This design was run with a modified .lib file in place of the original IHP SG13G2 PDK's. Gate delays, capacitances and power were changed (see the excerpt below), so these are not the results of the original IHP SG13G2. The PDK's .lef, .gds and wire RC files are unchanged.

$ cat src/rtl/if_imem_loader_if.sv
// ---------------------------------------------------------------------------
// if_imem_loader_if
// Host-link byte stream, instruction-memory write port and loader status
// signals for if_imem_loader, bundled as one interface.
//   slave  : the loader (receives the stream and Load_Start, drives memory writes and status)
//   master : the host/testbench side
// Signals:
//   Load_Start      frame-start pulse          (master -> slave)
//   Byte_In[7:0]    stream byte                (master -> slave)
//   Byte_Valid      Byte_In valid              (master -> slave)
//   Byte_Ready      loader accepts a byte      (slave -> master)
//   IMem_Write_En   one-cycle write strobe     (slave -> master)
//   IMem_Write_Addr word address               (slave -> master)
//   IMem_Write_Data 32-bit word                (slave -> master)
//   Core_Hold       stall core while loading   (slave -> master)
//   Load_Done       frame completed (level)    (slave -> master)
//   Load_Error      frame rejected (level)     (slave -> master)
//   Words_Loaded    words written this frame   (slave -> master)
// ---------------------------------------------------------------------------
interface if_imem_loader_if #(
    parameter int unsigned ADDR_WIDTH = 10
);
    logic                  Load_Start;
    logic [7:0]            Byte_In;
    logic                  Byte_Valid;
    logic                  Byte_Ready;
    logic                  IMem_Write_En;
    logic [ADDR_WIDTH-1:0] IMem_Write_Addr;
    logic [31:0]           IMem_Write_Data;
    logic                  Core_Hold;
    logic                  Load_Done;
    logic                  Load_Error;
    logic [15:0]           Words_Loaded;

    modport master (
        output Load_Start, Byte_In, Byte_Valid,
        input  Byte_Ready, IMem_Write_En, IMem_Write_Addr, IMem_Write_Data,
        input  Core_Hold, Load_Done, Load_Error, Words_Loaded
    );

    modport slave (
        input  Load_Start, Byte_In, Byte_Valid,
        output Byte_Ready, IMem_Write_En, IMem_Write_Addr, IMem_Write_Data,
        output Core_Hold, Load_Done, Load_Error, Words_Loaded
    );
endinterface

$ cat src/rtl/if_imem_loader.sv
// ---------------------------------------------------------------------------
// if_imem_loader
// Assembles a host byte stream into 32-bit words and writes them into the
// IF-stage instruction memory, holding the core while an image loads.
// Frame: 16-bit word count (big-endian), then count x 4 data bytes
// (big-endian per word).
// Ports:
//   Clk      rising-edge clock
//   Reset_n  asynchronous active-low reset
//   bus      if_imem_loader_if.slave (stream in, memory write port, status)
// Optional build macro IMEM_LOADER_CHECKSUM_EN: a trailing byte equal to the
// XOR of all data bytes is expected after the last word; mismatch -> error.
// All outputs are registered.
// ---------------------------------------------------------------------------
module if_imem_loader #(
    parameter int unsigned ADDR_WIDTH = 10,
    parameter int unsigned BASE_ADDR  = 0,
    parameter int unsigned MAX_WORDS  = 1024
) (
    input logic             Clk,
    input logic             Reset_n,
    if_imem_loader_if.slave bus
);

    localparam int unsigned CNT_W  = 16;
    localparam int unsigned WORD_W = 32;

    typedef enum logic [2:0] {
        S_IDLE,
        S_COUNT_HI,
        S_COUNT_LO,
        S_DATA,
        S_WRITE,
        S_DONE,
        S_ERROR
`ifdef IMEM_LOADER_CHECKSUM_EN
        ,
        S_CHECK
`endif
    } state_e;

    // State entered once the last word (or a zero count) has been handled
`ifdef IMEM_LOADER_CHECKSUM_EN
    localparam state_e S_END = S_CHECK;
`else
    localparam state_e S_END = S_DONE;
`endif

    state_e                 state_q, state_d;
    logic [CNT_W-1:0]       count_q, count_d;
    logic [CNT_W-1:0]       word_idx_q, word_idx_d;
    logic [1:0]             byte_idx_q, byte_idx_d;
    logic [23:0]            shift_q, shift_d;
    logic                   ready_q, ready_d;
    logic                   wr_en_q, wr_en_d;
    logic [ADDR_WIDTH-1:0]  wr_addr_q, wr_addr_d;
    logic [WORD_W-1:0]      wr_data_q, wr_data_d;
    logic                   hold_q, hold_d;
    logic                   done_q, done_d;
    logic                   err_q, err_d;
`ifdef IMEM_LOADER_CHECKSUM_EN
    logic [7:0]             xor_q, xor_d;
`endif

    logic                   xfer;
    logic [CNT_W-1:0]       full_cnt;
    logic [CNT_W-1:0]       word_inc;

    assign xfer     = bus.Byte_Valid && ready_q;
    assign full_cnt = {count_q[15:8], bus.Byte_In};
    assign word_inc = word_idx_q + 16'd1;

    // Next-state and next-output logic
    always_comb begin
        state_d    = state_q;
        count_d    = count_q;
        word_idx_d = word_idx_q;
        byte_idx_d = byte_idx_q;
        shift_d    = shift_q;
        wr_addr_d  = wr_addr_q;
        wr_data_d  = wr_data_q;
`ifdef IMEM_LOADER_CHECKSUM_EN
        xor_d      = xor_q;
`endif

        case (state_q)
            S_IDLE, S_DONE, S_ERROR: begin
                if (bus.Load_Start) begin
                    state_d    = S_COUNT_HI;
                    word_idx_d = '0;
                    byte_idx_d = '0;
`ifdef IMEM_LOADER_CHECKSUM_EN
                    xor_d      = '0;
`endif
                end
            end
            S_COUNT_HI: begin
                if (xfer) begin
                    count_d[15:8] = bus.Byte_In;
                    state_d       = S_COUNT_LO;
                end
            end
            S_COUNT_LO: begin
                if (xfer) begin
                    count_d = full_cnt;
                    if (32'(full_cnt) > MAX_WORDS) begin
                        state_d = S_ERROR;
                    end else if (full_cnt == '0) begin
                        state_d = S_END;
                    end else begin
                        state_d = S_DATA;
                    end
                end
            end
            S_DATA: begin
                if (xfer) begin
                    shift_d    = {shift_q[15:0], bus.Byte_In};
                    byte_idx_d = byte_idx_q + 2'd1;
`ifdef IMEM_LOADER_CHECKSUM_EN
                    xor_d      = xor_q ^ bus.Byte_In;
`endif
                    // Fourth byte completes the word: capture it for the write cycle
                    if (byte_idx_q == 2'd3) begin
                        state_d   = S_WRITE;
                        wr_addr_d = ADDR_WIDTH'(BASE_ADDR + 32'(word_idx_q));
                        wr_data_d = {shift_q, bus.Byte_In};
                    end
                end
            end
            S_WRITE: begin
                word_idx_d = word_inc;
                state_d    = (word_inc == count_q) ? S_END : S_DATA;
            end
`ifdef IMEM_LOADER_CHECKSUM_EN
            S_CHECK: begin
                if (xfer) begin
                    state_d = (bus.Byte_In == xor_q) ? S_DONE : S_ERROR;
                end
            end
`endif
            default: state_d = S_IDLE;
        endcase

        // Outputs are registered from the state being entered
        wr_en_d = (state_d == S_WRITE);
        hold_d  = (state_d != S_DONE);
        done_d  = (state_d == S_DONE);
        err_d   = (state_d == S_ERROR);
`ifdef IMEM_LOADER_CHECKSUM_EN
        ready_d = state_d inside {S_COUNT_HI, S_COUNT_LO, S_DATA, S_CHECK};
`else
        ready_d = state_d inside {S_COUNT_HI, S_COUNT_LO, S_DATA};
`endif
    end

    // State and output registers
    always_ff @(posedge Clk or negedge Reset_n) begin
        if (!Reset_n) begin
            state_q    <= S_IDLE;
            count_q    <= '0;
            word_idx_q <= '0;
            byte_idx_q <= '0;
            shift_q    <= '0;
            ready_q    <= 1'b0;
            wr_en_q    <= 1'b0;
            wr_addr_q  <= '0;
            wr_data_q  <= '0;
            hold_q     <= 1'b0;
            done_q     <= 1'b0;
            err_q      <= 1'b0;
`ifdef IMEM_LOADER_CHECKSUM_EN
            xor_q      <= '0;
`endif
        end else begin
            state_q    <= state_d;
            count_q    <= count_d;
            word_idx_q <= word_idx_d;
            byte_idx_q <= byte_idx_d;
            shift_q    <= shift_d;
            ready_q    <= ready_d;
            wr_en_q    <= wr_en_d;
            wr_addr_q  <= wr_addr_d;
            wr_data_q  <= wr_data_d;
            hold_q     <= hold_d;
            done_q     <= done_d;
            err_q      <= err_d;
`ifdef IMEM_LOADER_CHECKSUM_EN
            xor_q      <= xor_d;
`endif
        end
    end

    assign bus.Byte_Ready      = ready_q;
    assign bus.IMem_Write_En   = wr_en_q;
    assign bus.IMem_Write_Addr = wr_addr_q;
    assign bus.IMem_Write_Data = wr_data_q;
    assign bus.Core_Hold       = hold_q;
    assign bus.Load_Done       = done_q;
    assign bus.Load_Error      = err_q;
    assign bus.Words_Loaded    = word_idx_q;

endmodule
$ cat src/flat_wrapper.sv
// flat-port wrapper written by rule: the top's interface ports become plain ports
module if_imem_loader_flat 
#(
    parameter int unsigned ADDR_WIDTH = 10,
    parameter int unsigned BASE_ADDR  = 0,
    parameter int unsigned MAX_WORDS  = 1024
)
  (Clk, Reset_n, bus_Load_Start, bus_Byte_In, bus_Byte_Valid, bus_Byte_Ready, bus_IMem_Write_En, bus_IMem_Write_Addr, bus_IMem_Write_Data, bus_Core_Hold, bus_Load_Done, bus_Load_Error, bus_Words_Loaded);
  if_imem_loader_if #(.ADDR_WIDTH(ADDR_WIDTH)) bus_i ();
  input logic Clk;
  input logic Reset_n;
  input wire logic [$bits(bus_i.Load_Start)-1:0] bus_Load_Start;
  input wire logic [$bits(bus_i.Byte_In)-1:0] bus_Byte_In;
  input wire logic [$bits(bus_i.Byte_Valid)-1:0] bus_Byte_Valid;
  output wire logic [$bits(bus_i.Byte_Ready)-1:0] bus_Byte_Ready;
  output wire logic [$bits(bus_i.IMem_Write_En)-1:0] bus_IMem_Write_En;
  output wire logic [$bits(bus_i.IMem_Write_Addr)-1:0] bus_IMem_Write_Addr;
  output wire logic [$bits(bus_i.IMem_Write_Data)-1:0] bus_IMem_Write_Data;
  output wire logic [$bits(bus_i.Core_Hold)-1:0] bus_Core_Hold;
  output wire logic [$bits(bus_i.Load_Done)-1:0] bus_Load_Done;
  output wire logic [$bits(bus_i.Load_Error)-1:0] bus_Load_Error;
  output wire logic [$bits(bus_i.Words_Loaded)-1:0] bus_Words_Loaded;
  assign bus_i.Load_Start = bus_Load_Start;
  assign bus_i.Byte_In = bus_Byte_In;
  assign bus_i.Byte_Valid = bus_Byte_Valid;
  assign bus_Byte_Ready = bus_i.Byte_Ready;
  assign bus_IMem_Write_En = bus_i.IMem_Write_En;
  assign bus_IMem_Write_Addr = bus_i.IMem_Write_Addr;
  assign bus_IMem_Write_Data = bus_i.IMem_Write_Data;
  assign bus_Core_Hold = bus_i.Core_Hold;
  assign bus_Load_Done = bus_i.Load_Done;
  assign bus_Load_Error = bus_i.Load_Error;
  assign bus_Words_Loaded = bus_i.Words_Loaded;
  if_imem_loader #(.ADDR_WIDTH(ADDR_WIDTH), .BASE_ADDR(BASE_ADDR), .MAX_WORDS(MAX_WORDS)) u_core (.Clk(Clk), .Reset_n(Reset_n), .bus(bus_i));
endmodule
$ cat config.mk
export PLATFORM = ihp-sg13g2
export DESIGN_NAME = if_imem_loader_flat
export DESIGN_NICKNAME = d
export VERILOG_FILES = /design/src/rtl/if_imem_loader_if.sv /design/src/rtl/if_imem_loader.sv /design/src/flat_wrapper.sv
export SDC_FILE = /design/constraint.sdc
export NUM_CORES = 1
export LEC_CHECK = 0
export BUFFER_PORTS_ARGS = -buffer_cell sg13g2_buf_4
export CORE_MARGIN = 25
export CORE_UTILIZATION = 43
export DETAILED_ROUTE_END_ITERATION = 7
export LIB_FILES = /design/modified/sg13g2_stdcell_typ_1p20V_25C.lib
export PLACE_DENSITY = 0.69
export SYNTH_ARGS = -nofsm -noshare
export SYNTH_HDL_FRONTEND = slang
export SYNTH_SLANG_ARGS = --single-unit
$ cat constraint.sdc
create_clock -name Clk -period 1.6 [get_ports Clk]
set_clock_uncertainty 0.2 [all_clocks]
set_input_delay 0.08 -clock Clk [delete_from_list [all_inputs] [get_ports Clk]]
set_output_delay 0.08 -clock Clk [all_outputs]
set_load 0.1 [all_outputs]
$ cat ihp-sg13g2_excerpts/config.mk
# Some lines of ihp-sg13g2/config.mk
# The design's config.mk overrides what is set with ?=.
export DONT_USE_CELLS += \
sg13g2_lgcp_1 \
sg13g2_sighold \
sg13g2_slgcp_1 \
sg13g2_dfrbp_2
export MIN_ROUTING_LAYER    ?= Metal2
export MAX_ROUTING_LAYER    ?= Metal5
$ cat ihp-sg13g2_excerpts/tech.lef
# Some lines of ihp-sg13g2/lef/sg13g2_tech.lef
LAYER Metal2
  TYPE ROUTING ;
  DIRECTION VERTICAL ;
  PITCH 0.48 ;
  WIDTH 0.20 ;
END Metal2
LAYER Metal3
  TYPE ROUTING ;
  DIRECTION HORIZONTAL ;
  PITCH 0.42 ;
  WIDTH 0.20 ;
END Metal3
LAYER Metal4
  TYPE ROUTING ;
  DIRECTION VERTICAL ;
  PITCH 0.48 ;
  WIDTH 0.20 ;
END Metal4
LAYER Metal5
  TYPE ROUTING ;
  DIRECTION HORIZONTAL ;
  PITCH 0.42 ;
  WIDTH 0.20 ;
END Metal5
# Some lines of ihp-sg13g2/lef/sg13g2_stdcell.lef
SITE CoreSite
  CLASS CORE ;
  SIZE 0.48 BY 3.78 ;
END CoreSite
$ cat ihp-sg13g2_excerpts/setRC.tcl
# Some lines of ihp-sg13g2/setRC.tcl
# Resistance in kohm and capacitance in pF, per um of wire. Final timing uses extracted values instead.
set_layer_rc -layer Metal2 -resistance 2.53519E-03 -capacitance 1.69121E-04
set_layer_rc -layer Metal3 -resistance 1.54329E-03 -capacitance 1.82832E-04
set_layer_rc -layer Metal4 -resistance 6.31424E-04 -capacitance 1.66454E-04
set_layer_rc -layer Metal5 -resistance 6.84051E-04 -capacitance 8.57431E-05
set_wire_rc -signal -resistance 2.07259E-03 -capacitance 1.73072E-04
set_wire_rc -clock -resistance 2.48603E-03 -capacitance 1.44812E-04
$ cat ihp-sg13g2_excerpts/modified/cells.lib
/* modified .lib: these are not the original PDK's values */
/* Excerpt of the modified library that the flow read. It holds, for a selection of cell families,
   the type with the most instances after synthesis of run 1. Some cells of the worst setup path
   after layout of run 1 are included. Some of that path's arcs have their delay table, with only
   the index points near the path's slews and loads. Where several tables fit an arc's edges, the
   slowest sets its delay; tables that set no delay on this path are left out. The other tables are
   samples, cut to their first index points. Other cells, attributes and tables are omitted. */
/* /design/modified/sg13g2_stdcell_typ_1p20V_25C.lib (modified) */
library (sg13g2_stdcell_typ_1p20V_25C) {
  delay_model : table_lookup;
  capacitive_load_unit (1,pf);
  leakage_power_unit : "1pW";
  time_unit : "1ns";
  voltage_unit : "1V";
  nom_voltage : 1.2;
  power_lut_template (POWER_7x7ds1) {
    variable_1 : input_transition_time;
    variable_2 : total_output_net_capacitance;
  }
  lu_table_template (TIMING_DELAY_7x7ds1) {
    variable_1 : input_net_transition;
    variable_2 : total_output_net_capacitance;
  }
  power_lut_template (passive_POWER_7x1ds1) {
    variable_1 : input_transition_time;
  }
  cell (sg13g2_a21o_1) {
    area : 12.7008;
    pin (X) {
      direction : "output";
      function : "((A1*A2)+B1)";
      timing () {
        related_pin : "A1";
        timing_sense : positive_unate;
        timing_type : combinational;
        when : "!B1";
        cell_rise (TIMING_DELAY_7x7ds1) {
          index_1 ("0.0186, 0.0966");
          index_2 ("0.001, 0.0234");
          values ( \
            "0.0694611, 0.130256", \
            "0.100313, 0.161215" \
          );
        }
      }
    }
    pin (A1) {
      direction : "input";
      capacitance : 0.00380461;
      rise_capacitance : 0.00379397;
      fall_capacitance : 0.00381527;
    }
    pin (A2) {
      direction : "input";
      capacitance : 0.00393028;
      rise_capacitance : 0.00399195;
      fall_capacitance : 0.00386859;
    }
    pin (B1) {
      direction : "input";
      capacitance : 0.00368428;
      rise_capacitance : 0.00377434;
      fall_capacitance : 0.00359423;
    }
  }
  cell (sg13g2_a21oi_1) {
    area : 9.072;
    cell_leakage_power : 154.544;
    pin (Y) {
      direction : "output";
      function : "!((A1*A2)+B1)";
    }
    pin (A1) {
      direction : "input";
      capacitance : 0.00421949;
      rise_capacitance : 0.00418029;
      fall_capacitance : 0.00425869;
    }
    pin (A2) {
      direction : "input";
      capacitance : 0.00426929;
      rise_capacitance : 0.00433415;
      fall_capacitance : 0.00420442;
    }
    pin (B1) {
      direction : "input";
      capacitance : 0.00402961;
      rise_capacitance : 0.00412832;
      fall_capacitance : 0.00393091;
    }
  }
  cell (sg13g2_and2_1) {
    area : 9.072;
    cell_leakage_power : 184.397;
    pin (X) {
      direction : "output";
      function : "(A*B)";
    }
    pin (A) {
      direction : "input";
      capacitance : 0.00315277;
      rise_capacitance : 0.00315502;
      fall_capacitance : 0.00315052;
    }
    pin (B) {
      direction : "input";
      capacitance : 0.00314479;
      rise_capacitance : 0.00321098;
      fall_capacitance : 0.0030786;
    }
  }
  cell (sg13g2_and4_1) {
    area : 14.5152;
    pin (X) {
      direction : "output";
      function : "(A*B*C*D)";
      timing () {
        related_pin : "C";
        timing_sense : positive_unate;
        timing_type : combinational;
        cell_rise (TIMING_DELAY_7x7ds1) {
          index_1 ("0.0186, 0.0966");
          index_2 ("0.001, 0.0234");
          values ( \
            "0.139747, 0.225459", \
            "0.168905, 0.254914" \
          );
        }
      }
    }
    pin (A) {
      direction : "input";
      capacitance : 0.00293851;
      rise_capacitance : 0.00292194;
      fall_capacitance : 0.00295509;
    }
    pin (B) {
      direction : "input";
      capacitance : 0.00309478;
      rise_capacitance : 0.00313752;
      fall_capacitance : 0.00305202;
    }
    pin (C) {
      direction : "input";
      capacitance : 0.00308908;
      rise_capacitance : 0.00314336;
      fall_capacitance : 0.00303479;
    }
    pin (D) {
      direction : "input";
      capacitance : 0.00309895;
      rise_capacitance : 0.00316494;
      fall_capacitance : 0.00303294;
    }
  }
  cell (sg13g2_buf_2) {
    area : 9.072;
    cell_leakage_power : 239.639;
    pin (X) {
      direction : "output";
      function : "A";
      timing () {
        related_pin : "A";
        timing_sense : positive_unate;
        timing_type : combinational;
        cell_rise (TIMING_DELAY_7x7ds1) {
          index_1 ("0.0186, 0.0966, 0.174");
          index_2 ("0.001, 0.0468");
          values ( \
            "0.0482187, 0.108534", \
            "0.0804172, 0.141662", \
            "0.10125, 0.163769" \
          );
        }
      }
    }
    pin (A) {
      direction : "input";
      capacitance : 0.00298596;
      rise_capacitance : 0.00303582;
      fall_capacitance : 0.00293609;
    }
  }
  cell (sg13g2_dfrbpq_1) {
    area : 48.9888;
    cell_leakage_power : 1015.93;
    pin (Q) {
      direction : "output";
      function : "IQ";
    }
    pin (CLK) {
      direction : "input";
      capacitance : 0.00301895;
      rise_capacitance : 0.00323659;
      fall_capacitance : 0.00276504;
      internal_power () {
        rise_power (passive_POWER_7x1ds1) {
          index_1 ("0.0186, 0.0966");
          values ( \
            "0.00806416, 0.00778216" \
          );
        }
      }
    }
    pin (D) {
      direction : "input";
      capacitance : 0.00154739;
      rise_capacitance : 0.00153639;
      fall_capacitance : 0.00155839;
    }
    pin (RESET_B) {
      direction : "input";
      capacitance : 0.00554446;
      rise_capacitance : 0.00555528;
      fall_capacitance : 0.00553543;
    }
    ff (IQ,IQN) {
      clear : "RESET_B'";
      clocked_on : "CLK";
      next_state : "D";
    }
  }
  cell (sg13g2_dfrbpq_2) {
    area : 50.8032;
    pin (Q) {
      direction : "output";
      function : "IQ";
      timing () {
        related_pin : "CLK";
        timing_sense : non_unate;
        timing_type : rising_edge;
        cell_rise (TIMING_DELAY_7x7ds1) {
          index_1 ("0.0186, 0.0966");
          index_2 ("0.001, 0.0468, 0.078");
          values ( \
            "0.139008, 0.198573, 0.234727", \
            "0.170173, 0.229732, 0.265858" \
          );
        }
      }
    }
    pin (CLK) {
      direction : "input";
      capacitance : 0.00302918;
      rise_capacitance : 0.00324719;
      fall_capacitance : 0.00277482;
    }
    pin (D) {
      direction : "input";
      capacitance : 0.00155138;
      rise_capacitance : 0.00154053;
      fall_capacitance : 0.00156223;
    }
    pin (RESET_B) {
      direction : "input";
      capacitance : 0.00559248;
      rise_capacitance : 0.00560378;
      fall_capacitance : 0.00558308;
    }
    ff (IQ,IQN) {
      clear : "RESET_B'";
      clocked_on : "CLK";
      next_state : "D";
    }
  }
  cell (sg13g2_inv_1) {
    area : 5.4432;
    cell_leakage_power : 71.8236;
    pin (Y) {
      direction : "output";
      function : "!(A)";
      timing () {
        related_pin : "A";
        timing_sense : negative_unate;
        timing_type : combinational;
        cell_rise (TIMING_DELAY_7x7ds1) {
          index_1 ("0.0186, 0.0966, 0.174");
          index_2 ("0.001, 0.0234");
          values ( \
            "0.0185082, 0.0764072", \
            "0.0358501, 0.114641", \
            "0.0445134, 0.144927" \
          );
        }
      }
    }
    pin (A) {
      direction : "input";
      capacitance : 0.0028101;
      rise_capacitance : 0.00286082;
      fall_capacitance : 0.0027594;
    }
  }
  cell (sg13g2_mux2_1) {
    area : 18.144;
    cell_leakage_power : 300.534;
    pin (X) {
      direction : "output";
      function : "(!S*A0)+(S*A1)";
      timing () {
        related_pin : "S";
        timing_sense : positive_unate;
        timing_type : combinational;
        when : "(!A0 * A1)";
        cell_fall (TIMING_DELAY_7x7ds1) {
          index_1 ("0.0966, 0.174");
          index_2 ("0.001, 0.0234");
          values ( \
            "0.144269, 0.213013", \
            "0.167116, 0.237258" \
          );
        }
      }
      internal_power () {
        related_pin : "S";
        rise_power (POWER_7x7ds1) {
          index_1 ("0.0186, 0.0966");
          index_2 ("0.001, 0.0234");
          values ( \
            "0.00925831, 0.00964652", \
            "0.00916514, 0.00953366" \
          );
        }
      }
    }
    pin (A0) {
      direction : "input";
      capacitance : 0.00339227;
      rise_capacitance : 0.00344407;
      fall_capacitance : 0.00334046;
    }
    pin (A1) {
      direction : "input";
      capacitance : 0.00351922;
      rise_capacitance : 0.00357082;
      fall_capacitance : 0.00346763;
    }
    pin (S) {
      direction : "input";
      capacitance : 0.00616138;
      rise_capacitance : 0.00621784;
      fall_capacitance : 0.00610492;
    }
  }
  cell (sg13g2_nand2_1) {
    area : 7.2576;
    cell_leakage_power : 169.803;
    pin (Y) {
      direction : "output";
      function : "!(A*B)";
    }
    pin (A) {
      direction : "input";
      capacitance : 0.00323224;
      rise_capacitance : 0.00327896;
      fall_capacitance : 0.00318553;
    }
    pin (B) {
      direction : "input";
      capacitance : 0.00333549;
      rise_capacitance : 0.00346755;
      fall_capacitance : 0.00320342;
    }
  }
  cell (sg13g2_nand3_1) {
    area : 9.072;
    pin (Y) {
      direction : "output";
      function : "!(A*B*C)";
      timing () {
        related_pin : "C";
        timing_sense : negative_unate;
        timing_type : combinational;
        cell_fall (TIMING_DELAY_7x7ds1) {
          index_1 ("0.0186, 0.0966");
          index_2 ("0.001, 0.0234");
          values ( \
            "0.0565796, 0.190588", \
            "0.082064, 0.221525" \
          );
        }
      }
    }
    pin (A) {
      direction : "input";
      capacitance : 0.00322534;
      rise_capacitance : 0.00326563;
      fall_capacitance : 0.00318506;
    }
    pin (B) {
      direction : "input";
      capacitance : 0.00337063;
      rise_capacitance : 0.0034887;
      fall_capacitance : 0.00325256;
    }
    pin (C) {
      direction : "input";
      capacitance : 0.00333667;
      rise_capacitance : 0.00347228;
      fall_capacitance : 0.00320106;
    }
  }
  cell (sg13g2_nor2_1) {
    area : 7.2576;
    cell_leakage_power : 86.2404;
    pin (Y) {
      direction : "output";
      function : "!(A+B)";
      timing () {
        related_pin : "A";
        timing_sense : negative_unate;
        timing_type : combinational;
        cell_rise (TIMING_DELAY_7x7ds1) {
          index_1 ("0.0186, 0.0966");
          index_2 ("0.001, 0.0234, 0.039");
          values ( \
            "0.0343973, 0.141792, 0.215411", \
            "0.0538007, 0.167313, 0.241179" \
          );
        }
      }
    }
    pin (A) {
      direction : "input";
      capacitance : 0.00316231;
      rise_capacitance : 0.00313267;
      fall_capacitance : 0.00319195;
    }
    pin (B) {
      direction : "input";
      capacitance : 0.00303582;
      rise_capacitance : 0.00311248;
      fall_capacitance : 0.00295915;
    }
  }
  cell (sg13g2_o21ai_1) {
    area : 9.072;
    cell_leakage_power : 291.272;
    pin (Y) {
      direction : "output";
      function : "!((A1+A2)*B1)";
      timing () {
        related_pin : "A1";
        timing_sense : negative_unate;
        timing_type : combinational;
        cell_rise (TIMING_DELAY_7x7ds1) {
          index_1 ("0.0186, 0.0966, 0.174");
          index_2 ("0.001, 0.0234, 0.039");
          values ( \
            "0.0501311, 0.16772, 0.248238", \
            "0.0715112, 0.192024, 0.272754", \
            "0.085413, 0.212824, 0.293849" \
          );
        }
      }
      internal_power () {
        related_pin : "B1";
        rise_power (POWER_7x7ds1) {
          index_1 ("0.0186, 0.0966, 0.174");
          index_2 ("0.001, 0.0234, 0.039");
          values ( \
            "0.00189875, 0.00247455, 0.002466", \
            "0.0017268, 0.00220992, 0.00225361", \
            "0.00189305, 0.00204774, 0.00220062" \
          );
        }
      }
    }
    pin (A1) {
      direction : "input";
      capacitance : 0.00367499;
      rise_capacitance : 0.00377596;
      fall_capacitance : 0.00357402;
    }
    pin (A2) {
      direction : "input";
      capacitance : 0.00364125;
      rise_capacitance : 0.00384502;
      fall_capacitance : 0.00343749;
    }
    pin (B1) {
      direction : "input";
      capacitance : 0.0034985;
      rise_capacitance : 0.00359659;
      fall_capacitance : 0.00340041;
    }
  }
  cell (sg13g2_or2_1) {
    area : 9.072;
    cell_leakage_power : 145.917;
    pin (X) {
      direction : "output";
      function : "(A+B)";
      timing () {
        related_pin : "A";
        timing_sense : positive_unate;
        timing_type : combinational;
        cell_rise (TIMING_DELAY_7x7ds1) {
          index_1 ("0.0186, 0.0966, 0.174");
          index_2 ("0.001, 0.0234");
          values ( \
            "0.079477, 0.172501", \
            "0.131878, 0.225639", \
            "0.165671, 0.260658" \
          );
        }
      }
    }
    pin (A) {
      direction : "input";
      capacitance : 0.00274031;
      rise_capacitance : 0.00272982;
      fall_capacitance : 0.00275079;
    }
    pin (B) {
      direction : "input";
      capacitance : 0.0025498;
      rise_capacitance : 0.00260735;
      fall_capacitance : 0.00249225;
    }
  }
  cell (sg13g2_xnor2_1) {
    area : 14.5152;
    cell_leakage_power : 278.517;
    pin (Y) {
      direction : "output";
      function : "!(A^B)";
      timing () {
        related_pin : "A";
        timing_sense : non_unate;
        timing_type : combinational;
        cell_rise (TIMING_DELAY_7x7ds1) {
          index_1 ("0.0186, 0.0966");
          index_2 ("0.001, 0.0234, 0.039");
          values ( \
            "0.0446048, 0.15286, 0.226605", \
            "0.067189, 0.179238, 0.253281" \
          );
        }
      }
    }
    pin (A) {
      direction : "input";
      capacitance : 0.00590288;
      rise_capacitance : 0.00593773;
      fall_capacitance : 0.00586803;
    }
    pin (B) {
      direction : "input";
      capacitance : 0.00534273;
      rise_capacitance : 0.00536509;
      fall_capacitance : 0.00532036;
    }
  }
}
Results with the modified .lib:
Use of the excerpt's cells after synthesis of run 1
Instances and area: dfrbpq_1 (count 108, total area 5290.8 µm²); mux2_1 (count 86, total area 1560.4 µm²); o21ai_1 (count 35, total area 317.5 µm²); nand2_1 (count 22, total area 159.7 µm²); nor2_1 (count 20, total area 145.2 µm²); buf_2 (count 17, total area 154.2 µm²); a21oi_1 (count 16, total area 145.2 µm²); nand3_1 (count 13, total area 117.9 µm²); and2_1 (count 10, total area 90.7 µm²); a21o_1 (count 9, total area 114.3 µm²); inv_1 (count 9, total area 49.0 µm²); xnor2_1 (count 8, total area 116.1 µm²); or2_1 (count 4, total area 36.3 µm²); and4_1 (count 1, total area 14.5 µm²); types not in the excerpt (19) (count 88, total area 996.0 µm²); total (count 446, total area 9307.8 µm²).

Worst setup path after layout of run 1, arc by arc
Loads are pin plus wire capacitance. Wire resistance can move a delay away from a plain table lookup.

Path kind: reg2reg. Clock arrival at the launching flip-flop: 0.2620 ns.

Arc by arc: dfrbpq_2 (timing arc CLK to Q, transitions rise to rise, input wire delay 0.0000 ns, input transition 0.0254 ns, output load 0.0397 pF, arc delay 0.1918 ns, arrival at the output 0.4537 ns); and4_1 (timing arc C to X, transitions rise to rise, input wire delay 0.0005 ns, input transition 0.0751 ns, output load 0.0157 pF, arc delay 0.2172 ns, arrival at the output 0.6714 ns); nand3_1 (timing arc C to Y, transitions rise to fall, input wire delay 0.0002 ns, input transition 0.0890 ns, output load 0.0180 pF, arc delay 0.1849 ns, arrival at the output 0.8565 ns); mux2_1 (timing arc S to X, transitions fall to fall, input wire delay 0.0001 ns, input transition 0.1699 ns, output load 0.0088 pF, arc delay 0.1904 ns, arrival at the output 1.0469 ns); a221oi_1 (timing arc C1 to Y, transitions fall to rise, input wire delay 0.0001 ns, input transition 0.0532 ns, output load 0.0088 pF, arc delay 0.1134 ns, arrival at the output 1.1604 ns); and3_2 (timing arc A to X, transitions rise to rise, input wire delay 0.0001 ns, input transition 0.1487 ns, output load 0.0266 pF, arc delay 0.2218 ns, arrival at the output 1.3824 ns); a21o_1 (timing arc A1 to X, transitions rise to rise, input wire delay 0.0007 ns, input transition 0.0825 ns, output load 0.0021 pF, arc delay 0.0978 ns, arrival at the output 1.4808 ns).

Arrival time: 1.4808 ns. Required time: 1.5701 ns. Setup slack: 0.0892 ns.

Results with the modified .lib:
==> impl_metrics.csv, run 1 <==
group,metric,value,unit
status,outcome,"finished with violations",
status,violations,"max-fanout violations",
critical_path,reg2reg_depth,6,
logic_synthesis,synth.largest_area_cell,"dfrbpq_1",
logic_synthesis,yosysMostFrequentCell,"dfrbpq_1",
global_routing,busiest_layer,"Metal2",
floorplan,die_area,0.03886,mm2
global_routing,grt.overflow.total,0,
clock_tree,cts_root_buf,"buf_8",
drt,route.antenna.remaining_nets,0,
critical_path,crit_type,"reg2reg",
drt,drc,0,
worst_hold_path,min_path_type,"in2reg",
clock_tree,clock_latency,0.26,ns
floorplan,rows,38,
drt,routed-wl-metal3,8.248,mm
worst_hold_path,hold_depth,4,
logic_synthesis,synthFlopType,"dfrbpq_1",
clock_tree,clock_path_buffers,2,
timing,finalHoldViolCount,0,
placed_design,io_buffer_count,74,
timing,rsz0062_at_grt,"false",
clock_tree,path_clk_slew,0.03,ns
global_routing,first_global_vias,3833,
global_routing,antenna_found_initial,0,
drt,wl,17.23,mm
logic_synthesis,synth_area_leaders,"dfrbpq_1 (57%), mux2_1 (17%), o21ai_1 (3.4%)",
power_and_ir_drop,power.density,742.8,mW/mm2
logic_synthesis,synth_nets,458,
global_routing,grt.metal2_usage,13.89,%
critical_path,critPathMaxFanout,8,
timing,min_period,1.511,ns
drt,drt-pass1-iter-count,4,
finish,diodes,0,
logic_synthesis,synth_xor_area_share,1.871,%
finish,areaGrowthSynthToFinish,24.37,%
placed_design,gp_congestion,0.5187,
drt,metal2Wirelength,8.660,mm
finish,fin_nets,581,
timing,final-setup-viol-count,0,
power_and_ir_drop,p_leak,0.8172,uW
logic_synthesis,syn_avg_cell_area,20.87,um2
logic_synthesis,synth.area.mux_share,16.76,%
timing,period_share,94.42,%
timing,drv_fanout,1,
global_routing,grt_util_all_layers,5.947,%
drt,wl_metal4,319,um
critical_path,critical_path_arrival,1.48,ns
floorplan,tap_cells,0,
critical_path,endpoint,"u_core.bus.Load_Done",
drt,vias,3693,
logic_synthesis,synth_compound_area_share,7.212,%
logic_synthesis,syn_area,0.009308,mm2
critical_path,critPathRequiredTime,1.57,ns
timing,finalSetupTns,0,ns
timing,tightestPinTransition,0.3278,ns
drt,drtIter0Drc,203,
critical_path,r2r_setup_slack,0.09,ns
critical_path,end_kind,"flip-flop",
floorplan,coreArea,0.02103,mm2
critical_path,r2r_end,"u_core.bus.Load_Done",
logic_synthesis,synthSimpleGateAreaFrac,13.02,%
logic_synthesis,synth_comb_area_leader,"multiplexers",
global_routing,grt_use_metal4,0,%
timing,setup_ws,0.08922,ns
clock_tree,cts_buffers,17,
critical_path,crit_start,"u_core.bus.Words_Loaded[2]",
timing,slew_headroom,86.93,%
placed_design,dp_hpwl,13.01,mm
timing,max_freq,661.9,MHz
global_routing,grt_use_metal3,10.26,%
logic_synthesis,synth_top_area_share,56.84,%
finish,drive_gt1_share,21.82,%
drt,viasPerCell,6.345,
clock_tree,cts_tree,"done",
drt,wl_per_cell,29.60,um
logic_synthesis,seq_area_frac_synth,56.84,%
critical_path,r2r_start,"u_core.bus.Words_Loaded[2]",
clock_tree,cts_num_sinks,108,
floorplan,start_util,44.26,%
logic_synthesis,synthCells,446,
logic_synthesis,synth_warnings,1,
critical_path,start_kind,"flip-flop",
timing,drv_slew,0,
logic_synthesis,ys_types,33,
clock_tree,cts_htree_levels,4,
global_routing,grt_pass1_wl,26.43,mm
logic_synthesis,ys_ff_latch,108,
global_routing,grt_max_degree,17,
floorplan,fp.dieH,197.1,um
logic_synthesis,synth_common_cells,"dfrbpq_1 (108), mux2_1 (86), o21ai_1 (35)",
run,maxCapViolations,0,
power_and_ir_drop,ir_worst_vdd,22330,uV
floorplan,boundaryPins,75,
placed_design,pre_cts_slack,0.06626,ns
floorplan,die_x,197.1,um
[final cells by class]
type | count | area, um2
multi-input cells | 295 | 3625
fillers | 1066 | 9453
inverters | 9 | 48.99
flip-flops and latches | 108 | 5309
repair buffers | 138 | 1727
clock buffers | 32 | 865.5
[cell usage in the layout (no fill, tap or decap), drive strengths merged]
cell type / Yosys / layout
buf: 34 / 160
dfrbpq: 108 / 108
mux2: 86 / 86
o21ai: 35 / 35
nand2: 22 / 22
nor2: 21 / 21
a21oi: 16 / 16
nor3: 15 / 15
nand3: 13 / 13
and2: 11 / 11
nor4: 11 / 11
dlygate4sd3: 0 / 10
inv: 9 / 9
a21o: 9 / 9
nand2b: 8 / 8
xnor2: 8 / 8
nand4: 8 / 8
a221oi: 5 / 5
nand3b: 5 / 5
nor2b: 5 / 5
and3: 5 / 5
or2: 4 / 4
xor2: 4 / 4
a22oi: 2 / 2
and4: 1 / 1
or3: 1 / 1
[sequential cells by signal (all words and copies together), names as in the netlist, 2 cells and up]
name                        count
u_core.bus.IMem_Write_Addr     10
u_core.state_q                  3
u_core.byte_idx_q               2
u_core.bus.IMem_Write_Data     32
u_core.count_q                 16
u_core.shift_q                 24
u_core.bus.Words_Loaded        16
[cells by family after synthesis]
group | after synthesis
and+or+nand+nor | 130
muxes | 86
buffers and inverters | 43
xor gates and xnor gates | 12
DFF | 108
AOI/OAI and AO/OA | 67
[worst min path at each step]
stage | slack, ns | endpoint | start
3_3_place_gp | 0.05 | u_core.count_q[10] | bus_Byte_In[2]
5_1_grt | 0.03 | u_core.count_q[13] | bus_Byte_Valid
3_5_place_dp | 0.05 | u_core.count_q[10] | bus_Byte_In[2]
6_report | 0.02 | u_core.count_q[13] | bus_Byte_Valid
4_1_cts | 0.01 | u_core.count_q[13] | bus_Byte_Valid
2_1_floorplan | -0.04 | u_core.bus.Core_Hold | Reset_n
[worst max-delay path, cell delays in order (launching register included)]
cell	delay (ns)
dfrbpq_2	0.19
and4_1	0.22
nand3_1	0.18
mux2_1	0.19
a221oi_1	0.11
and3_2	0.22
a21o_1	0.10
[stage by stage]
stage / hold WS (ns) / util, % / instances / power, uW / area (um2)
after floorplan: -0.03948 / - / 446 / 5326 / 9326
after global placement: 0.05125 / 50.03 / 538 / 5906 / 10520
after detailed placement: 0.04883 / 50.03 / 538 / 5959 / 10520
after CTS: 0.01400 / 54.93 / 580 / 8642 / 11550
after global routing: 0.02721 / 55.05 / 582 / 8948 / 11580
final: 0.02434 / 55.05 / 582 / 8599 / 11580
[report_power, final]
group | internal (uW) | total [uW] | switching (uW)
registers | 3360 | 3790 | 431
clock network | 1770 | 2620 | 858
logic | 949 | 2180 | 1230
[timing repair]
item / 4_1_cts / 5_1_grt
setup endpoints to repair: 0 / 4
hold buffers: 10 / 0
resized for setup: 0 / 3
endpoints found under the hold margin: 54 / 0
setup buffers: 0 / 2
[metal layers]
metal   share of wire, %  up-vias
Metal3                48       68
Metal1                 -     1927
Metal2                50     1698
Metal4               1.9        0
Metal5                 0        -
Note: power is estimated with default switching activity, not from simulation.
==> run 2: changes to the inputs <==
--- a/config.mk
+++ b/config.mk
@@ -5,7 +5,7 @@
 export SDC_FILE = /design/constraint.sdc
 export NUM_CORES = 1
 export LEC_CHECK = 0
-export BUFFER_PORTS_ARGS = -buffer_cell sg13g2_buf_4
+export BUFFER_PORTS_ARGS = -buffer_cell sg13g2_buf_2
 export CORE_MARGIN = 25
 export CORE_UTILIZATION = 43
 export DETAILED_ROUTE_END_ITERATION = 7
==> constraint.sdc (replaced) <==
create_clock -name Clk -period 1.6 [get_ports Clk]
set_clock_uncertainty 0.2 [all_clocks]
set_input_delay 0.16 -clock Clk [delete_from_list [all_inputs] [get_ports Clk]]
set_output_delay 0.16 -clock Clk [all_outputs]
set_load 0.1 [all_outputs]
Results with the modified .lib:
==> run 2 against run 1 <==
Against the previous run:
- the flow still finishes with violations (max-fanout violations)
- non-clock buffer count is 3 higher
- via count fell by 0.97%
- clock power barely moved
- sequential power about the same
- critical path depth up 2
- power is 1.6% lower
- sequential share of layout area grew 1.9 points
- worst setup slack worse by 0.026 ns
- hold slack gained 0.010 ns
- combinational power down 6%
- flip-flop and latch count did not move
- fmax down 1.7%
- highest routed layer unchanged
==> impl_metrics.csv, run 2 (synthesis gave the netlist of run 1 again) <==
group,metric,value,unit
status,outcome,"finished with violations",
status,violations,"max-fanout violations",
floorplan,start_util,44.26,%
finish,final_common_cell,"dfrbpq_1",
floorplan,tap_cells,0,
finish,n_fill_cell,1114,
timing,finalHoldViolCount,0,
drt,route.antenna.remaining_nets,0,
drt,vias,3657,
critical_path,cp_cell_sequence,"dlygate4sd3_1 -> buf_2 -> nor4_1 -> nand3_1 -> xnor2_1 -> a221oi_1 -> a21oi_1 -> a21o_1",
clock_tree,path_clk_slew,0.03,ns
drt,wl,17.04,mm
critical_path,crit_family,"compound AO/OA/AOI/OAI gates",
drt,viasPerCell,6.262,
timing,slew_headroom,85.96,%
timing,setup_ws,0.06353,ns
power_and_ir_drop,sequentialPowerShare,44.7,%
timing,rsz0062_at_grt,"true",
timing,tightestPinTransition,0.3521,ns
critical_path,crit_type,"in2reg",
floorplan,coreArea,0.02103,mm2
finish,finish.utilization,52.91,%
critical_path,end_kind,"flip-flop",
critical_path,slowest_stage,"dlygate4sd3_1",
placed_design,pre_cts_slack,0.07050,ns
power_and_ir_drop,p_leak,0.8249,uW
global_routing,grt_pass1_wl,26.68,mm
clock_tree,clock_path_buffers,2,
clock_tree,clock_latency,0.28,ns
global_routing,grt_max_degree,17,
finish,areaGrowthSynthToFinish,19.53,%
finish,fin_nets,584,
finish,fin_area,0.01113,mm2
critical_path,critical_path_arrival,1.51,ns
critical_path,slowest_delay,0.31,ns
placed_design,gp_congestion,0.5196,
timing,drv_fanout,1,
floorplan,die_x,197.1,um
finish,final_cell_mix,"dfrbpq_1 (98), mux2_1 (86), buf_2 (84)",
critical_path,critPathMaxFanout,5,
timing,min_period,1.536,ns
global_routing,antenna_found_initial,0,
power_and_ir_drop,internal_power,5965,uW
floorplan,fp.dieH,197.1,um
clock_tree,cts_setup_buffers,0,
power_and_ir_drop,swShare,29.46,%
clock_tree,cts_htree_levels,4,
timing,period_share,96.03,%
drt,drtIter0Drc,224,
finish,largest_register_ffs,32,
placed_design,dp_hpwl,12.91,mm
clock_tree,cts_buffers,17,
drt,drt-pass1-iter-count,4,
critical_path,critPathRequiredTime,1.57,ns
worst_hold_path,min_path_type,"in2async",
clock_tree,cts_tree,"done",
placed_design,io_buffer_count,74,
drt,wl_per_cell,29.17,um
global_routing,grt.overflow.total,0,
timing,drv_slew,0,
power_and_ir_drop,power_frac_comb,24.3,%
floorplan,boundaryPins,75,
timing,final-setup-viol-count,0,
timing,max_freq,650.8,MHz
power_and_ir_drop,pwr-share-clk,31.0,%
finish,drive_gt1_share,21.23,%
placed_design,placed_area,0.01012,mm2
drt,drc,0,
finish,diodes,0,
critical_path,critPathBufInv,2,
global_routing,grt_util_all_layers,5.959,%
global_routing,first_global_vias,3861,
power_and_ir_drop,switching_power,2492,uW
power_and_ir_drop,power.density,760.2,mW/mm2
floorplan,rows,38,
power_and_ir_drop,ir_worst_vdd,7227,uV
clock_tree,cts_root_buf,"buf_8",
floorplan,die_area,0.03886,mm2
critical_path,start_kind,"input pin",
run,maxCapViolations,0,
clock_tree,cts_num_sinks,108,
run 2: cell count changes in the layout (fill, tap and decap cells not counted), sizes merged:
cell | previous run | this run
dlygate4sd3 | 10 | 8
buf | 160 | 164
run 2: power groups by stage:
stage          clock (uW)  sequential [uW]  combinational, uW
2_1_floorplan           0             4070               1260
3_5_place_dp            0             3810               2040
6_report             2620             3780               2060
3_3_place_gp            0             3780               2010
4_1_cts              2650             3790               2060
5_1_grt              2760             3860               2220
run 2: worst paths after layout:
| path | cells past startpoint | to | startpoint | slack, ns |
|---|---|---|---|---|
| setup / recovery | 8 | u_core.bus.Load_Done | bus_Byte_In[3] | 0.06 |
| hold / removal | 2 | u_core.bus.IMem_Write_Data[14] | Reset_n | 0.03 |
| setup reg to reg | 8 | u_core.bus.Load_Done | u_core.bus.Words_Loaded[0] | 0.09 |
| hold reg to reg | 1 | u_core.bus.Words_Loaded[4] | u_core.bus.Words_Loaded[4] | 0.06 |
| max in group asynchronous | 3 | u_core.count_q[0] | Reset_n | 0.83 |
| min in group Clk | 5 | u_core.byte_idx_q[1] | bus_Load_Start | 0.04 |
run 2: repair_timing:
item / in CTS / in global routing
hold endpoints to repair: 32 / 0
gates resized for setup: 0 / 3
endpoints found under the setup margin: 0 / 11
hold buffers: 8 / 0
run 2: final cells by class:
class	count	area [um2]	area share [%]
clock buffer	31	858.2	7.714
inverter	9	48.99	0.4403
timing repair buffer	141	1285	11.55
multi-input combinational	295	3625	32.58
sequential	108	5309	47.72
run 2: per-layer routing:
metal | vias to the layer above | GRT usage, % | wire length, um
Metal1 | 1927 | - | -
Metal2 | 1675 | 14.07 | 8511
Metal3 | 55 | 10.16 | 8203
Metal4 | 0 | 0 | 322
Metal5 | - | 0 | 0
run 2: per-stage QoR:
step / total power, uW / setup TNS [ns] / instances / hold WS, ns
6_report: 8458 / 0 / 584 / 0.03435
5_1_grt: 8840 / -0.01752 / 584 / 0.01648
4_1_cts: 8499 / 0 / 584 / 0.02526
3_5_place_dp: 5842 / 0 / 545 / 0.04494
3_3_place_gp: 5794 / 0 / 545 / 0.04966
2_1_floorplan: 5326 / 0 / 446 / 0.04052
run 2: worst reg2reg max path, delay by kind of cell, from the launching register on:
kind | cells | stage delay [ns]
buffers and inverters | 2 | 0.26
and+or+nand+nor | 4 | 0.56
DFF | 1 | 0.18
AOI/OAI and AO/OA | 2 | 0.22
==> run 3: changes to the inputs <==
--- a/config.mk
+++ b/config.mk
@@ -10,7 +10,8 @@
 export CORE_UTILIZATION = 43
 export DETAILED_ROUTE_END_ITERATION = 7
 export LIB_FILES = /design/modified/sg13g2_stdcell_typ_1p20V_25C.lib
-export PLACE_DENSITY = 0.69
+export PLACE_DENSITY = 0.62
+export RECOVER_POWER = 25
 export SYNTH_ARGS = -nofsm -noshare
 export SYNTH_HDL_FRONTEND = slang
 export SYNTH_SLANG_ARGS = --single-unit
Results with the modified .lib:
==> run 3 against run 2 <==
Against the previous run:
- the run still ends with max-fanout violations unresolved
- flip-flop and latch count is the same
- fmax grew 0.74%
- largest cell class unchanged
- combinational power is essentially flat
- global-route usage grew 0.16 points
- wire length grew 2.1%
- critical path depth shrank 1
==> impl_metrics.csv, run 3 (synthesis gave the netlist of run 1 again) <==
group,metric,value,unit
placed_design,gp_congestion,0.5169,
clock_tree,cts_tree,"done",
finish,fin_area,0.01106,mm2
timing,max_freq,655.7,MHz
placed_design,placed_area,0.01011,mm2
power_and_ir_drop,ir_worst_vdd,12750,uV
global_routing,antenna_found_initial,0,
clock_tree,path_clk_slew,0.03,ns
critical_path,critPathMaxFanout,8,
finish,areaGrowthSynthToFinish,18.83,%
timing,whs,0.03944,ns
power_and_ir_drop,pwr-share-clk,31.1,%
power_and_ir_drop,switching_power,2493,uW
timing,tightestPinTransition,0.3784,ns
critical_path,critPathBufInv,1,
finish,final_common_cell,"buf_1",
power_and_ir_drop,swShare,29.57,%
power_and_ir_drop,p_leak,0.8210,uW
worst_hold_path,min_path_type,"in2reg",
clock_tree,cts_buffers,17,
drt,drtIter0Drc,206,
critical_path,slowest_delay,0.23,ns
finish,fin_nets,587,
drt,wl_per_cell,29.59,um
floorplan,tap_cells,0,
clock_tree,cts_htree_levels,4,
timing,period_share,95.32,%
critical_path,cp_cell_sequence,"and4_1 -> buf_1 -> and2_1 -> a21oi_1 -> a221oi_1 -> and3_2 -> a21o_1",
clock_tree,clock_path_buffers,2,
timing,drv_fanout,1,
power_and_ir_drop,power_frac_comb,24.0,%
finish,n_fill_cell,1141,
floorplan,start_util,44.26,%
timing,drv_slew,0,
global_routing,grt_pass1_wl,27.62,mm
critical_path,slowest_stage,"and3_2",
critical_path,crit_type,"reg2reg",
critical_path,crit_family,"simple AND/OR/NAND/NOR gates",
floorplan,die_area,0.03886,mm2
finish,final_cell_mix,"buf_1 (99), dfrbpq_1 (98), mux2_1 (86)",
finish,diodes,0,
power_and_ir_drop,total_power,8433,uW
power_and_ir_drop,power.density,762.4,mW/mm2
critical_path,start_kind,"flip-flop",
drt,vias,3729,
critical_path,endpoint,"u_core.bus.Load_Done",
floorplan,boundaryPins,75,
run,maxCapViolations,0,
critical_path,critPathRequiredTime,1.56,ns
status,violations,"max-fanout violations",
timing,rsz0062_at_grt,"false",
critical_path,r2r_start,"u_core.bus.Words_Loaded[2]",
floorplan,coreArea,0.02103,mm2
timing,finalHoldViolCount,0,
critical_path,end_kind,"flip-flop",
timing,finalSetupTns,0,ns
drt,viasPerCell,6.342,
status,outcome,"finished with violations",
global_routing,first_global_vias,4003,
floorplan,rows,38,
clock_tree,clock_latency,0.26,ns
clock_tree,cts_setup_buffers,0,
timing,slew_headroom,84.91,%
critical_path,cp.depth,7,
global_routing,grt.overflow.total,0,
power_and_ir_drop,internal_power,5939,uW
drt,drc,0,
floorplan,die_x,197.1,um
critical_path,critical_path_arrival,1.49,ns
global_routing,grt_util_all_layers,6.119,%
placed_design,io_buffer_count,74,
critical_path,crit_start,"u_core.bus.Words_Loaded[2]",
drt,route.antenna.remaining_nets,0,
timing,min_period,1.525,ns
finish,drive_gt1_share,14.46,%
finish,largest_register_ffs,32,
floorplan,fp.dieH,197.1,um
timing,final-setup-viol-count,0,
global_routing,grt_max_degree,17,
critical_path,r2r_end,"u_core.bus.Load_Done",
placed_design,dp_hpwl,13.41,mm
power_and_ir_drop,sequentialPowerShare,44.9,%
drt,drt-pass1-iter-count,4,
critical_path,reg2reg_depth,7,
clock_tree,cts_num_sinks,108,
drt,wl,17.40,mm
critical_path,r2r_setup_slack,0.07,ns
clock_tree,cts_root_buf,"buf_8",
==> run 3: cell count changes in the layout (fill, tap and decap cells not counted), sizes merged <==
| cell | delta |
|---|---|
| dlygate4sd3 | +1 |
| buf | +3 |
==> run 3: worst min-delay path by stage <==
stage	start	to	slack, ns	cells after the start
finish	bus_Load_Start	u_core.byte_idx_q[1]	0.04	5
global route	bus_Load_Start	u_core.byte_idx_q[1]	0.03	5
floorplan	Reset_n	u_core.bus.Core_Hold	0.04	0
detailed placement	u_core.bus.Words_Loaded[1]	u_core.bus.Words_Loaded[1]	0.04	1
global placement	u_core.bus.Words_Loaded[1]	u_core.bus.Words_Loaded[1]	0.04	1
CTS	bus_Load_Start	u_core.byte_idx_q[1]	0.02	5
==> run 3: timing repair <==
item | 4_1_cts | 5_1_grt
hold buffers | 9 | 0
endpoints found under the hold margin | 34 | 0
setup endpoints to repair | 0 | 11
gates resized for setup | 0 | 1
==> run 3: power by group through the flow <==
| stage | registers, uW | logic, uW | clock network (uW) |
|---|---|---|---|
| finish | 3790 | 2030 | 2620 |
| global route | 3870 | 2200 | 2770 |
| CTS | 3800 | 2050 | 2670 |
| detailed placement | 3810 | 2030 | 0 |
| global placement | 3800 | 1990 | 0 |
| floorplan | 4070 | 1260 | 0 |
==> run 3: through the flow <==
stage               setup WS (ns)  utilization (%)  std cells
finish                    0.07482            52.60        588
global route            0.0001865            52.60        588
CTS                       0.07632            52.87        588
detailed placement        0.09194            48.06        547
global placement          0.05639            48.06        547
floorplan                0.006226                -        446
==> run 3: metal layers <==
layer / wire, um / track usage [%]
Metal3: 8322 / 10.48
Metal4: 335 / 0.03409
Metal2: 8738 / 14.35
Metal5: 0 / 0
==> run 3: tightest hold or removal path, delay by kind of cell <==
| family | cells | cell delay (ns) |
|---|---|---|
| compound gates | 3 | 0.19 |
| buf+inv | 1 | 0.08 |
| simple gates | 1 | 0.05 |
==> run 3: final cells by class <==
class                      instances  area (um2)  share of cell area [%]
sequential                       108        5309                   48.00
multi-input combinational        295        3625                   32.78
inverter                           9       48.99                  0.4429
clock buffer                      32       865.5                   7.825
timing repair buffer             144        1212                   10.96
